<file path="src/rtl/wb_slave_mux.sv">
`default_nettype none
// +--------------------------------------------------------------------------+
// | Module  : wb_slave_mux                                                   |
// | Purpose : Wishbone pipelined interconnect, one master to NUM_SLAVES      |
// |           slaves. The slave is chosen by the address field               |
// |           m_addr_i[SEL_MSB:SEL_LSB]. The block tracks outstanding        |
// |           requests and only switches slaves once all of them are         |
// |           answered. An internal error slave answers decode misses, and   |
// |           a watchdog forces an error ack when a response never arrives.  |
// | Ports   : clk_i/rst_i          clock, asynchronous active-high reset     |
// |           m_*                  master-side Wishbone pipelined port       |
// |           s_addr/data/sel/we_o broadcast to every slave                  |
// |           s_stb_o              one-hot per-slave strobe                   |
// |           s_data/ack/stall_i   per-slave returns, slave k at bit/lane k  |
// |           timeout_o            sticky watchdog flag                       |
// |           timeout_clr_i        clears timeout_o                           |
// | Revision: 1.0 - initial release                                          |
// +--------------------------------------------------------------------------+
module wb_slave_mux #(
    parameter int          NUM_SLAVES      = 4,
    parameter int          SEL_MSB         = 31,
    parameter int          SEL_LSB         = 30,
    parameter int          MAX_OUTSTANDING = 4,
    parameter int          TIMEOUT_CYCLES  = 1024,
    parameter logic [31:0] ERR_DATA        = 32'hBADADD00
) (
    input  logic                     clk_i,
    input  logic                     rst_i,
    input  logic [31:0]              m_addr_i,
    input  logic [31:0]              m_data_i,
    input  logic [3:0]               m_sel_i,
    input  logic                     m_we_i,
    input  logic                     m_stb_i,
    input  logic                     m_cyc_i,
    output logic [31:0]              m_data_o,
    output logic                     m_ack_o,
    output logic                     m_err_o,
    output logic                     m_stall_o,
    output logic [31:0]              s_addr_o,
    output logic [31:0]              s_data_o,
    output logic [3:0]               s_sel_o,
    output logic                     s_we_o,
    output logic [NUM_SLAVES-1:0]    s_stb_o,
    input  logic [32*NUM_SLAVES-1:0] s_data_i,
    input  logic [NUM_SLAVES-1:0]    s_ack_i,
    input  logic [NUM_SLAVES-1:0]    s_stall_i,
    output logic                     timeout_o,
    input  logic                     timeout_clr_i
);

    localparam int c_IDX_W = SEL_MSB - SEL_LSB + 1;
    // Slave-index width must also hold NUM_SLAVES, the error slave.
    localparam int c_SEL_W = $clog2(NUM_SLAVES + 1);
    localparam int c_CNT_W = $clog2(MAX_OUTSTANDING + 1);
    localparam int c_TMR_W = (TIMEOUT_CYCLES > 0) ? $clog2(TIMEOUT_CYCLES + 1) : 1;
    localparam logic [c_SEL_W-1:0] c_ERR_SLV = c_SEL_W'(NUM_SLAVES);
    localparam logic [c_CNT_W-1:0] c_MAX_CNT = c_CNT_W'(MAX_OUTSTANDING);

    logic [c_SEL_W-1:0] r_sel;
    logic [c_CNT_W-1:0] r_cnt;
    logic [c_TMR_W-1:0] r_tmr;
    logic               r_timeout;

    logic [c_IDX_W-1:0] w_idx;
    logic               w_hit;
    logic [c_SEL_W-1:0] w_tgt;
    logic               w_busy;
    logic               w_block;
    logic               w_req;
    logic               w_stall;
    logic               w_accept;
    logic               w_force;
    logic               w_tgt_stall;
    logic               w_sel_ack;
    logic [31:0]        w_sel_data;

    // Broadcast buses pass straight through, even during reset.
    assign s_addr_o  = m_addr_i;
    assign s_data_o  = m_data_i;
    assign s_sel_o   = m_sel_i;
    assign s_we_o    = m_we_i;
    assign timeout_o = r_timeout;

    // Decode; every out-of-range index collapses onto the error slave.
    assign w_idx  = m_addr_i[SEL_MSB:SEL_LSB];
    assign w_hit  = (32'(w_idx) < 32'(NUM_SLAVES));
    assign w_tgt  = w_hit ? c_SEL_W'(w_idx) : c_ERR_SLV;
    assign w_busy = (r_cnt != '0);

    // Hold a new request while responses from a different slave are still
    // pending, so responses can never be reordered across slaves.
    assign w_block = (w_busy && (w_tgt != r_sel)) || (r_cnt == c_MAX_CNT);

    // Qualifying with rst_i keeps stall/strobe low during reset regardless of
    // what the master and slaves drive.
    assign w_req     = m_cyc_i & m_stb_i & ~rst_i;
    assign w_stall   = w_req & (w_block | (w_hit & w_tgt_stall));
    assign m_stall_o = w_stall;
    assign w_accept  = w_req & ~w_stall;

    always_comb begin
        w_tgt_stall = 1'b0;
        w_sel_ack   = 1'b0;
        w_sel_data  = '0;
        s_stb_o     = '0;
        for (int k = 0; k < NUM_SLAVES; k++) begin
            if (w_tgt == c_SEL_W'(k)) begin
                w_tgt_stall = s_stall_i[k];
                s_stb_o[k]  = w_req & ~w_block & w_hit;
            end
            if (r_sel == c_SEL_W'(k)) begin
                w_sel_ack  = s_ack_i[k];
                w_sel_data = s_data_i[32*k +: 32];
            end
        end
    end

    generate
        if (TIMEOUT_CYCLES > 0) begin : g_wdog
            assign w_force = w_busy && (r_tmr == c_TMR_W'(TIMEOUT_CYCLES));
        end else begin : g_no_wdog
            assign w_force = 1'b0;
        end
    endgenerate

    // Response path: pure function of registered state and slave returns.
    // A forced timeout ack takes precedence over (and absorbs) a late real ack.
    always_comb begin
        m_ack_o  = 1'b0;
        m_err_o  = 1'b0;
        m_data_o = '0;
        if (w_force) begin
            m_ack_o  = 1'b1;
            m_err_o  = 1'b1;
            m_data_o = ERR_DATA;
        end else if (w_busy) begin
            if (r_sel == c_ERR_SLV) begin
                m_ack_o  = 1'b1;
                m_err_o  = 1'b1;
                m_data_o = ERR_DATA;
            end else begin
                m_ack_o  = w_sel_ack;
                m_data_o = w_sel_data;
            end
        end
    end

    always_ff @(posedge clk_i or posedge rst_i) begin
        if (rst_i) begin
            r_sel     <= '0;
            r_cnt     <= '0;
            r_tmr     <= '0;
            r_timeout <= 1'b0;
        end else begin
            if (w_accept) begin
                r_sel <= w_tgt;
            end
            if (w_busy && !m_cyc_i) begin
                // Master abandoned the cycle: forget everything outstanding.
                r_cnt <= '0;
                r_tmr <= '0;
            end else begin
                r_cnt <= r_cnt + c_CNT_W'(w_accept) - c_CNT_W'(m_ack_o);
                if (!w_busy || m_ack_o) begin
                    r_tmr <= '0;
                end else begin
                    r_tmr <= r_tmr + c_TMR_W'(1);
                end
            end
            if (w_force) begin
                r_timeout <= 1'b1;
            end else if (timeout_clr_i) begin
                r_timeout <= 1'b0;
            end
        end
    end

endmodule
`default_nettype wire

</file>
<file path="config.mk">
export PLATFORM = asap7
export DESIGN_NAME = wb_slave_mux
export DESIGN_NICKNAME = d
export VERILOG_FILES = /design/src/rtl/wb_slave_mux.sv
export SDC_FILE = /design/constraint.sdc
export NUM_CORES = 1
export LEC_CHECK = 0
export BUFFER_PORTS_ARGS = -buffer_cell BUFx3_ASAP7_75t_R
export CAP_MARGIN = 20
export CORE_ASPECT_RATIO = 1.2
export CORE_UTILIZATION = 36
export CORNER = BC
export CTS_BUF_LIST = BUFx8_ASAP7_75t_R
export DETAILED_ROUTE_END_ITERATION = 7
export GPL_TIMING_DRIVEN = 0
export PLACE_DENSITY = 0.81
export SYNTH_ARGS = -nofsm -noshare
export SYNTH_HDL_FRONTEND = slang
export SYNTH_SLANG_ARGS = --single-unit
</file>
<file path="constraint.sdc">
# times in ps, capacitances in fF
create_clock -name clk_i -period 270 [get_ports clk_i]
set_clock_uncertainty 10 [all_clocks]
set_input_delay 13.5 -clock clk_i [delete_from_list [all_inputs] [get_ports clk_i]]
set_output_delay 13.5 -clock clk_i [all_outputs]
set_load 10 [all_outputs]
</file>
-- After elaboration in Yosys (flattened, before gate mapping)
Cells that the tools add are included.
- output and inout port bits: 109
- logic and storage cells: 62
- register bits: 17
- bits of input ports: 210
- mux-type cells: 26
- bitwise gates (word level): 9
- equality and inequality tests: 9
- reductions and logical operators: 11
- $add $sub $neg: 3
- operator list (operator ; number):
    32-bit 2-to-1 mux ; 6
    11-bit 2-to-1 mux ; 2
    1-bit 2-to-1 mux ; 17
    11-bit by 1-bit adder with 11-bit output (second input constant) ; 1
    11-bit equality test (second input constant) ; 1
    2-bit equality test (second input constant) ; 4
    3-bit logical NOT ; 2
    1-bit bitwise AND ; 5
    2-bit by 1-bit equality test with 1-bit output (second input constant) ; 2
    3-bit by 1-bit adder with 3-bit output ; 1
    3-bit equality test (second input constant) ; 1
    1-bit logical AND ; 3
    3-bit 2-to-1 mux ; 1
    1-bit NOT ; 3
    3-bit nonzero test ; 1
    3-bit by 1-bit subtractor with 3-bit output ; 1
    1-bit logical NOT ; 2
    1-bit logical OR ; 2
    2-bit inequality test ; 1
    2-bit nonzero test ; 1
    1-bit OR ; 1

-- Logic depth before layout (Yosys ltp)
Gate-level depths: netlist of the first run.
- depth after elaboration: 12
- depth in mapped cells: 12
- mapped depth without buffers: 10

-- Worst setup path before layout of the first run
Ideal clock, no wire load.
- path type: flip-flop to flip-flop
- start point: reg r_cnt[0]
- end point: reg r_cnt[2]
- path buffers: 2
- required time: 244.6 ps
- arrival time: 286.1 ps
- stages on the path, launching flop included: 13
- setup time: 15.4 ps
- path slack: -41.5 ps
- period minus slack after synthesis: 311.5 ps
- cell sequence: DFFASRHQNx1 AND3x1 BUFx6f AO31x2 OA211x2 BUFx6f OA21x2 NOR2x1 OR2x4 FAx1 XNOR2x2 XNOR2x2 OAI22x1
- longest elaborated chain between the ends: 10
- elaborated cells between the ends (all ways): 15
- those cells by class: add/sub (2); eq/ne (1); mux (3); bitwise (4); reduce/logical (5)
- RTL lines (element ; RTL line ; RTL):
    from (decl) ; 60 ; logic [c_CNT_W-1:0] r_cnt;
    from (signal assigned) ; 163 ; r_cnt <= r_cnt + c_CNT_W'(w_accept) - c_CNT_W'(m_ack_o);
    3-bit nonzero test ; 88 ; assign w_busy = (r_cnt != '0);
    1-bit logical AND ; 92 ; assign w_block = (w_busy && (w_tgt != r_sel)) || (r_cnt == c_MAX_CNT);
    1-bit logical OR ; 92 ;
    1-bit OR ; 97 ; assign w_stall = w_req & (w_block | (w_hit & w_tgt_stall));
    1-bit bitwise AND ; 97 ;
    1-bit NOT ; 99 ; assign w_accept = w_req & ~w_stall;
    1-bit bitwise AND ; 99 ;
    3-bit by 1-bit adder with 3-bit output ; 163 ;
    3-bit by 1-bit subtractor with 3-bit output ; 163 ;
    3-bit 2-to-1 mux * ; 158 ; if (w_busy && !m_cyc_i) begin
Every way passes the cells marked *; elsewhere a longest branch is shown, timed or not.
A chain may end at the register's enable or synchronous reset.

-- Worst setup path in the final report of the first run
- start point: reg r_sel[1]
- end point: reg r_cnt[2]
- longest elaborated chain between the ends: 10
- elaborated cells between the ends (all ways): 20
- those cells by class: add/sub (2); eq/ne (4); mux (7); bitwise (4); reduce/logical (3)
- RTL lines (element ; RTL line ; RTL):
    from (decl) ; 59 ; logic [c_SEL_W-1:0] r_sel;
    from (signal assigned) ; 156 ; r_sel <= w_tgt;
    2-bit inequality test ; 92 ;
    1-bit logical AND ; 92 ;
    1-bit logical OR ; 92 ;
    1-bit OR ; 97 ;
    1-bit bitwise AND ; 97 ;
    1-bit NOT ; 99 ;
    1-bit bitwise AND ; 99 ;
    3-bit by 1-bit adder with 3-bit output ; 163 ;
    3-bit by 1-bit subtractor with 3-bit output * ; 163 ;
    3-bit 2-to-1 mux * ; 158 ;
Marked as above.

==> results_dict.tcl, run 1 <==
set metrics [dict create \
    status "complete, but fails checks" \
    failed_checks "negative setup slack" \
    routed_via_density 6.240 \
    die_w_um 11.74 \
    rows 42 \
    hold_path_class "input port to flip-flop" \
    regToRegStartpoint "r_sel[1]$_DFFE_PP0P_" \
    post-place-ws_ps -46.44 \
    clock-sinks 17 \
    cts_tree "done" \
    synth.distinct_cells 29 \
    clock_path_buffers 2 \
    clk_latency_ps 33 \
    avgSynthCellArea_um2 0.1017 \
    vias 4886 \
    n_antenna_cell 0 \
    synth_top_flop_cell "DFFASRHQNx1" \
    ys_ff_latch 17 \
    hold_start "m_addr_i[30]" \
    pin_count 319 \
    rsz0062_at_grt "true" \
    grt_pass1_wl_um 2374 \
    clk_pin_slew_ps 10 \
    cp.arrival_ps 294 \
    wl_per_cell_um 2.000 \
    yosys_warnings 1 \
    fin_crit_ps 283.7 \
    grt_max_degree 18 \
    holdWs_ps 1.094 \
    r2r_end "r_cnt[2]$_DFF_PP0_" \
    power.total_mw 2.336 \
    grt_pass1_vias 4915 \
    yosysSeqAreaShare_pct 15.72 \
    async_flop_share_pct 100.0 \
    hold_viol 0 \
    start_kind "flip-flop" \
    htreeDepth 1 \
    r2r_setup_slack_ps -14 \
    required_ps 280 \
    die_area_um2 160.7 \
    numPortBuffers 250 \
    totalWireLength_um 1566 \
    whs_endpoint "r_sel[0]$_DFFE_PP0P_" \
    area_growth_syn_to_layout_pct 69.09 \
    drive_above_1_share_pct 73.53 \
    num-nets-final 911 \
    synth_area_um2 40.98 \
    route.antenna.remaining_nets 0 \
    hold_depth 4 \
    critPathMaxFanout 5 \
    finalSetupViolCount 1 \
    synth_cells 403 \
    place_hpwl_um 1352 \
    final_max_slew_viol_count 0 \
    numCtsBuffers 3 \
    fillers 670 \
    leakage_nw 46.35 \
    r2r_cells 11 \
    first_pass_iters 3 \
    tightest_slew_ps 58.24 \
    dp_cells 753 \
    endpoint_kind "flip-flop" \
    ir_drop_mv 17.87 \
    timing.final.crit_share_pct 105.1 \
    layout_common_cells "BUFx3 (279), BUFx2 (91), AO21x1 (62)" \
    place.gp.congestion 0.5761 \
    final_cell_count_no_fill 783 \
    layout_commonest_cell "BUFx3" \
    root_buffer "BUFx8" \
    setup_slack_ps -13.70 \
    slew_headroom_pct 81.80 \
    overflow 0 \
    drt_iter0_drc 86 \
    maxCapViolCount 0 \
    core-area_um2 109.6 \
    drc 0 \
    die-height_um 13.69 \
    pwr_density_cell_nw_per_um2 33710 \
    timing.fmax_mhz 3525 \
    tns_ps -13.70 \
    criticalPathCategory "flip-flop to flip-flop" \
    initial_core_util_pct 37.39 \
    grt_usage_pct 11.31 \
]
[per-layer routing]
metal  part of all wire, %  GRT usage, %  routed length (um)  vias to the layer above
M7                       0             0                   0                        -
M6                       0             0                   0                        0
M5                      11         7.245                 167                        0
M4                      17         4.773                 268                      176
M3                      43         21.23                 674                      466
M2                      29         22.50                 456                     2369
M1                       -             -                   -                     1875
[metrics by stage]
stage | area, um2 | utilization (%)
after floorplan | 41.80 | -
after global placement | 66.12 | 60.32
after detailed placement | 66.12 | 60.32
after CTS | 68.88 | 62.84
after global routing | 69.30 | 63.22
final | 69.30 | 63.22
[sequential cells by signal (all words and copies together), names as in the netlist]
register,cells
r_cnt,3
r_sel,2
r_tmr,11
timeout_o,1
[timing repair]
action,CTS,global route
pin swaps,9,5
cloned,0,0
gates resized for setup,10,4
setup buffers,17,5
hold endpoints to repair,22,0
hold buffers,7,0
endpoints found under the setup margin,13,22
[area by class of cell]
cell class	count	area (um2)	area share [%]
buffer	96	7.348	10.60
clock buffer	3	0.5249	0.7574
clock inverter	1	0.05832	0.08416
inverter	15	0.6707	0.9678
multi-input combinational	271	26.73	38.57
sequential	17	6.444	9.299
tap	84	2.449	3.535
tie	17	0.7436	1.073
timing repair buffer	279	24.33	35.11
[logic make-up (layout without fill, tap and decap cells)]
group           Yosys count  count (layout)  synth area share (%)
simple gates            150             150                 32.80
other cells               1              17                0.1067
fa+ha+maj                 1               1                0.4980
compound gates          113             113                 28.46
buf+inv                 114             394                 19.67
flops                    17              17                 15.72
xor+xnor                  7               7                 2.739
[synthesized netlist by cell type, types with 2 or more instances]
cell type    instances  share of area [%]
AND2x2              58                 12
AND3x1              15                3.2
AO211x2              2                1.1
AO21x1              62                 13
BUFx2               94                 17
BUFx3                3               0.64
BUFx6f               2               0.71
DFFASRHQNx1         17                 16
INVx1               15                1.6
NAND2x1             14                3.0
NOR2x1               4               0.85
OA211x2             35                 10
OA21x2               6                1.5
OAI21x1              5                1.4
OR2x2               21                4.5
OR3x1               32                6.8
XNOR2x2              3                1.2
XOR2x2               4                1.6
[power by group]
group          internal, mW  switching (mW)  leakage (nW)
sequential           0.0918          0.0106          1.77
clock                0.0515          0.0325         0.489
combinational         0.963            1.19          44.1
total                  1.11            1.23          46.3
[critical path: stages, from the launching register on]
cell,delay (ps)
DFFASRHQNx1,38
BUFx3,18
XOR2x2,25
AO31x2,17
OA211x2,26
OA21x2,21
NOR2x2,9
OR2x6,19
FAx1,24
XNOR2x2,27
XNOR2x2,25
OAI22x1,10
[how the worst max path moves through the flow]
| stage | slack, ps | start | end | depth (start not counted) |
|---|---|---|---|---|
| 5_1_grt | -21 | r_sel[1]$_DFFE_PP0P_ | r_cnt[2]$_DFF_PP0_ | 11 |
| 6_report | -14 | r_sel[1]$_DFFE_PP0P_ | r_cnt[2]$_DFF_PP0_ | 11 |
| 2_1_floorplan | -36 | r_cnt[0]$_DFF_PP0_ | r_cnt[2]$_DFF_PP0_ | 12 |
| 3_5_place_dp | -46 | r_cnt[0]$_DFF_PP0_ | r_cnt[2]$_DFF_PP0_ | 12 |
| 4_1_cts | -13 | r_sel[1]$_DFFE_PP0P_ | r_cnt[2]$_DFF_PP0_ | 11 |
| 3_3_place_gp | -43 | r_cnt[0]$_DFF_PP0_ | r_cnt[2]$_DFF_PP0_ | 12 |
No activity file was read; power rests on OpenSTA's default activity.
==> inputs of run 2 (changes only) <==
Settings changed: ABC_CLOCK_PERIOD_IN_PS set to 270, CORE_UTILIZATION 36 to 28, PLACE_DENSITY 0.81 to 0.66.
==> results_dict.tcl, run 2 (synthesis gave the netlist of run 1 again) <==
set metrics [dict create \
    final_max_slew_viol_count 0 \
    crit_buf_inv 1 \
    cp.arrival_ps 292 \
    dp_cells 765 \
    clk_pin_slew_ps 11 \
    grt_pass1_vias 4800 \
    drive_above_1_share_pct 73.76 \
    top_register "r_tmr" \
    critPathMaxFanout 4 \
    fin_crit_ps 281.3 \
    wl_m4_um 296 \
    core-area_um2 142.8 \
    totalWireLength_um 1627 \
    post-place-ws_ps -47.02 \
    cpPeakStageDelay_ps 38 \
    timing.final.crit_share_pct 104.2 \
    required_ps 281 \
    drt_iter0_drc 71 \
    pin_count 319 \
    wl_m3_um 681 \
    route.antenna.remaining_nets 0 \
    cpMostUsedCell "XNOR2x2" \
    failed_checks "negative setup slack" \
    crit_slowest_cell "DFFASRHQNx1" \
    num-nets-final 917 \
    ff_latch_area_um2 6.444 \
    place_hpwl_um 1392 \
    grt_max_degree 19 \
    area_growth_syn_to_layout_pct 71.44 \
    status "complete, but fails checks" \
    wirelength_m2_um 495 \
    maxCapViolCount 0 \
    routed_via_density 6.017 \
    largestRegisters "r_tmr (11), r_cnt (3), r_sel (2)" \
    start_kind "flip-flop" \
    clock-sinks 17 \
    die_w_um 13.04 \
    rsz0062_at_grt "true" \
    clock_path_buffers 2 \
    die_area_um2 199.0 \
    initial_core_util_pct 28.71 \
    place.gp.congestion 0.5954 \
    numCtsBuffers 3 \
    hold_viol 0 \
    layout_commonest_cell "BUFx3" \
    endpoint_kind "flip-flop" \
    setup_slack_ps -11.32 \
    rows 48 \
    wl_per_cell_um 2.031 \
    tightest_slew_ps 51.70 \
    leakage_nw 46.91 \
    overflow 0 \
    grt_pass1_wl_um 2358 \
    fillers 810 \
    cts_tree "done" \
    final_cell_count_no_fill 801 \
    finalSetupViolCount 1 \
    criticalPathCategory "flip-flop to flip-flop" \
    numPortBuffers 250 \
    root_buffer "BUFx8" \
    pwr_density_cell_nw_per_um2 33860 \
    die-height_um 15.25 \
    timing.fmax_mhz 3555 \
    multi_input_area_um2 26.78 \
    htreeDepth 1 \
    vias 4820 \
    hold_path_class "input port to flip-flop" \
    layout_common_cells "BUFx3 (284), BUFx2 (93), AO21x1 (62)" \
    ir_drop_mv 14.33 \
    n_antenna_cell 0 \
    cpLargestDelayFamily "XOR/XNOR gates" \
    drc 0 \
    largest_register_ffs 11 \
    clk_latency_ps 34 \
    first_pass_iters 3 \
    cp_cell_sequence "BUFx3, XOR2x2, AO31x2, OA211x2, OA21x2, NOR2x2, OR2x6, FAx1, XNOR2x2, XNOR2x2, OAI22x1" \
    slew_headroom_pct 83.84 \
    grt_usage_pct 9.181 \
]
## run 2: cell types whose count changed in the layout (fill, tap and decap cells not counted), sizes merged
| cell | before | now |
|---|---|---|
| BUF | 378 | 384 |
## run 2: layout make-up
| class | count | share of cell area (%) |
|---|---|---|
| clock inverter | 1 | 0.1245 |
| sequential | 17 | 9.172 |
| clock buffer | 3 | 0.7470 |
| inverter | 15 | 0.9546 |
| tie | 17 | 1.058 |
| multi-input combinational | 271 | 38.12 |
| timing repair buffer | 283 | 35.15 |
| buffer | 98 | 10.69 |
| tap | 96 | 3.984 |
## run 2: worst paths after layout
kind                                        from                    end  slack (ps)  depth (start not counted)
hold reg to reg            timeout_o$_DFFE_PP0P_  timeout_o$_DFFE_PP0P_          41                          2
setup reg to reg            r_sel[1]$_DFFE_PP0P_     r_cnt[2]$_DFF_PP0_         -11                         11
hold / removal                           m_cyc_i     r_cnt[0]$_DFF_PP0_         0.3                          4
setup / recovery            r_sel[1]$_DFFE_PP0P_     r_cnt[2]$_DFF_PP0_         -11                         11
max in group asynchronous                  rst_i     r_tmr[2]$_DFF_PP0_         200                          5
min in group asynchronous                  rst_i   r_sel[0]$_DFFE_PP0P_           3                          4
## run 2: per-stage QoR
stage                     util [%]  power [mW]  instance area [um2]  setup TNS (ps)  hold slack [ps]
after floorplan                  -       1.738                41.80          -36.34          -0.8368
after global placement       46.56       2.169                66.47          -53.08            10.48
after detailed placement     46.56       2.177                66.47          -57.96            10.78
after CTS                    48.60       2.345                69.39          -19.87           -4.117
after global routing         49.21       2.453                70.26          -65.26            1.200
final                        49.21       2.379                70.26          -11.32           0.3277
## run 2: what timing repair did
item                                   CTS  global route
hold buffers                             5             3
resized for setup                        8             9
gates cloned                             0             0
endpoints found under the hold margin   23            11
setup endpoints to repair               21            29
setup buffers                           20             5
pin swaps                                5             6
## run 2: routing by layer
layer,vias to the layer above,global-route usage [%],share of wire [%]
M3,472,17.38,42
M4,139,4.080,18
M6,0,0,0
M5,0,4.588,9.4
M1,1887,-,-
M7,-,0,0
M2,2322,19.09,30
## run 2: power breakdown
group          switching (mW)  total, mW  internal (mW)  leakage (nW)
clock                  0.0363     0.0890         0.0526         0.522
sequential             0.0106      0.102         0.0918          1.77
combinational            1.20       2.19          0.988          44.6
## run 2: worst register-to-register path, stage by stage, from the launching register on
cell	delay [ps]
DFFASRHQNx1	38
BUFx3	18
XOR2x2	25
AO31x2	17
OA211x2	26
OA21x2	22
NOR2x2	9
OR2x6	20
FAx1	22
XNOR2x2	26
XNOR2x2	25
OAI22x1	10
==> inputs of run 3 (changes only) <==
Settings changed: CORE_ASPECT_RATIO 1.2 to not set, SETUP_SLACK_MARGIN set to 2.0.
==> results_dict.tcl, run 3 (synthesis gave the netlist of run 1 again) <==
set metrics [dict create \
    status "complete, but fails checks" \
    failed_checks "negative setup slack" \
    multi_input_area_um2 26.84 \
    hold_viol 0 \
    place_hpwl_um 1353 \
    totalWireLength_um 1547 \
    ff_latch_area_um2 6.444 \
    vias 4721 \
    regToRegStartpoint "r_sel[1]$_DFFE_PP0P_" \
    layout_commonest_cell "BUFx3" \
    first_pass_iters 4 \
    ir_drop_mv 6.919 \
    grt_pass1_wl_um 2323 \
    critPathMaxFanout 3 \
    holdWs_ps 0.8857 \
    fin_area_um2 69.75 \
    maxCapViolCount 0 \
    r2r_cells 11 \
    cts_tree "done" \
    setup_slack_ps -10.48 \
    initial_core_util_pct 28.65 \
    place.gp.congestion 0.5725 \
    wl_m4_um 249 \
    grt_usage_pct 9.058 \
    final_util_pct 48.76 \
    routed_via_density 5.984 \
    fin_crit_ps 280.5 \
    grt_pass1_vias 4980 \
    fillers 778 \
    layout_common_cells "BUFx3 (278), BUFx2 (93), AO21x1 (62)" \
    cp.arrival_ps 291 \
    start_kind "flip-flop" \
    hold_start "m_cyc_i" \
    htreeDepth 1 \
    numCtsBuffers 3 \
    pin_count 319 \
    tightest_slew_ps 58.54 \
    finalSetupViolCount 1 \
    wl_per_cell_um 1.961 \
    hold_depth 3 \
    root_buffer "BUFx8" \
    rsz0062_at_grt "true" \
    required_ps 280 \
    clk_latency_ps 34 \
    largestRegisters "r_tmr (11), r_cnt (3), r_sel (2)" \
    endpoint_kind "flip-flop" \
    wl_m3_um 644 \
    final_max_slew_viol_count 0 \
    clk_pin_slew_ps 11 \
    clock-sinks 17 \
    clock_path_buffers 2 \
    drt_iter0_drc 121 \
    whs_endpoint "r_cnt[1]$_DFF_PP0_" \
    rows 44 \
    criticalPathCategory "flip-flop to flip-flop" \
    r2r_end "r_cnt[2]$_DFF_PP0_" \
    area_growth_syn_to_layout_pct 70.19 \
    die_w_um 14.10 \
    n_antenna_cell 0 \
    route.antenna.remaining_nets 0 \
    top_register "r_tmr" \
    hold_path_class "input port to flip-flop" \
    overflow 0 \
    core-area_um2 143.1 \
    r2r_setup_slack_ps -10 \
    wirelength_m2_um 489 \
    dpl-instance-area_um2 66.24 \
    pwr_density_cell_nw_per_um2 34130 \
    largest_register_ffs 11 \
    grt_max_degree 18 \
    numPortBuffers 250 \
    leakage_nw 46.52 \
    die_area_um2 198.8 \
    slew_headroom_pct 81.71 \
    drive_above_1_share_pct 73.47 \
    timing.final.crit_share_pct 103.9 \
    die-height_um 14.10 \
    drc 0 \
    timing.fmax_mhz 3565 \
    num-nets-final 913 \
]
-- run 3: cell count changes in the layout (fill, tap and decap cells not counted) --
| cell | before | now |
|---|---|---|
| BUFx3 | 284 | 278 |
| BUFx4f | 0 | 2 |
| INVx4 | 1 | 0 |
| AND2x4 | 1 | 2 |
| AND2x2 | 57 | 56 |
| INVx1 | 14 | 15 |
-- run 3: metal layers --
layer	part of all wire, %	vias to the layer above	track usage [%]
M6	0	0	0
M3	42	411	16.81
M7	0	-	0
M1	-	1879	-
M4	16	183	6.111
M5	11	0	4.752
M2	32	2248	17.04
-- run 3: timing repair --
item | in CTS | in global routing
hold endpoints to repair | 22 | 0
hold buffers | 7 | 0
pin swaps | 9 | 4
setup buffers | 14 | 8
setup endpoints to repair | 21 | 29
resized for setup | 7 | 11
-- run 3: worst max-delay path by stage --
stage / from / endpoint / slack, ps / cells after the start
2_1_floorplan: r_cnt[0]$_DFF_PP0_ / r_cnt[2]$_DFF_PP0_ / -36 / 12
3_3_place_gp: r_cnt[0]$_DFF_PP0_ / r_cnt[2]$_DFF_PP0_ / -44 / 12
3_5_place_dp: r_cnt[0]$_DFF_PP0_ / r_cnt[2]$_DFF_PP0_ / -47 / 12
4_1_cts: r_sel[1]$_DFFE_PP0P_ / r_cnt[2]$_DFF_PP0_ / -15 / 12
5_1_grt: r_sel[1]$_DFFE_PP0P_ / r_cnt[2]$_DFF_PP0_ / -17 / 12
6_report: r_sel[1]$_DFFE_PP0P_ / r_cnt[2]$_DFF_PP0_ / -10 / 11
-- run 3: worst max-delay path, stage by stage, from the launching register on --
cell         delay [ps]
DFFASRHQNx1          39
BUFx3                17
XOR2x2               24
AO31x2               16
OA211x2              26
OA21x2               22
NOR2x2                9
OR2x6                20
FAx1                 22
XNOR2x2              26
XNOR2x2              25
OAI22x1              10
-- run 3: final cells by class --
type,instances,area share (%)
inverters,15,0.9406
flip-flops and latches,17,9.239
well taps,88,3.679
clock inverters,1,0.08361
plain buffers,98,10.79
tie cells,17,1.066
clock buffers,3,0.7525
repair buffers,279,34.97
multi-input cells,271,38.48
-- run 3: where the power goes --
| group | internal (mW) | switching (mW) | total (mW) |
|---|---|---|---|
| Clock | 0.0516 | 0.0347 | 0.0862 |
| Combinational | 0.991 | 1.20 | 2.19 |
| Sequential | 0.0918 | 0.0132 | 0.105 |
| Total | 1.13 | 1.25 | 2.38 |
-- run 3: metrics by stage --
step	setup TNS, ps	power (mW)	worst slack [ps]	instances
floorplan	-36.34	1.738	-36.34	419
detailed placement	-58.45	2.180	-47.08	757
CTS	-14.57	2.343	-14.57	782
finish	-10.48	2.381	-10.48	789
global placement	-52.08	2.172	-43.92	757
global route	-67.77	2.458	-17.08	789
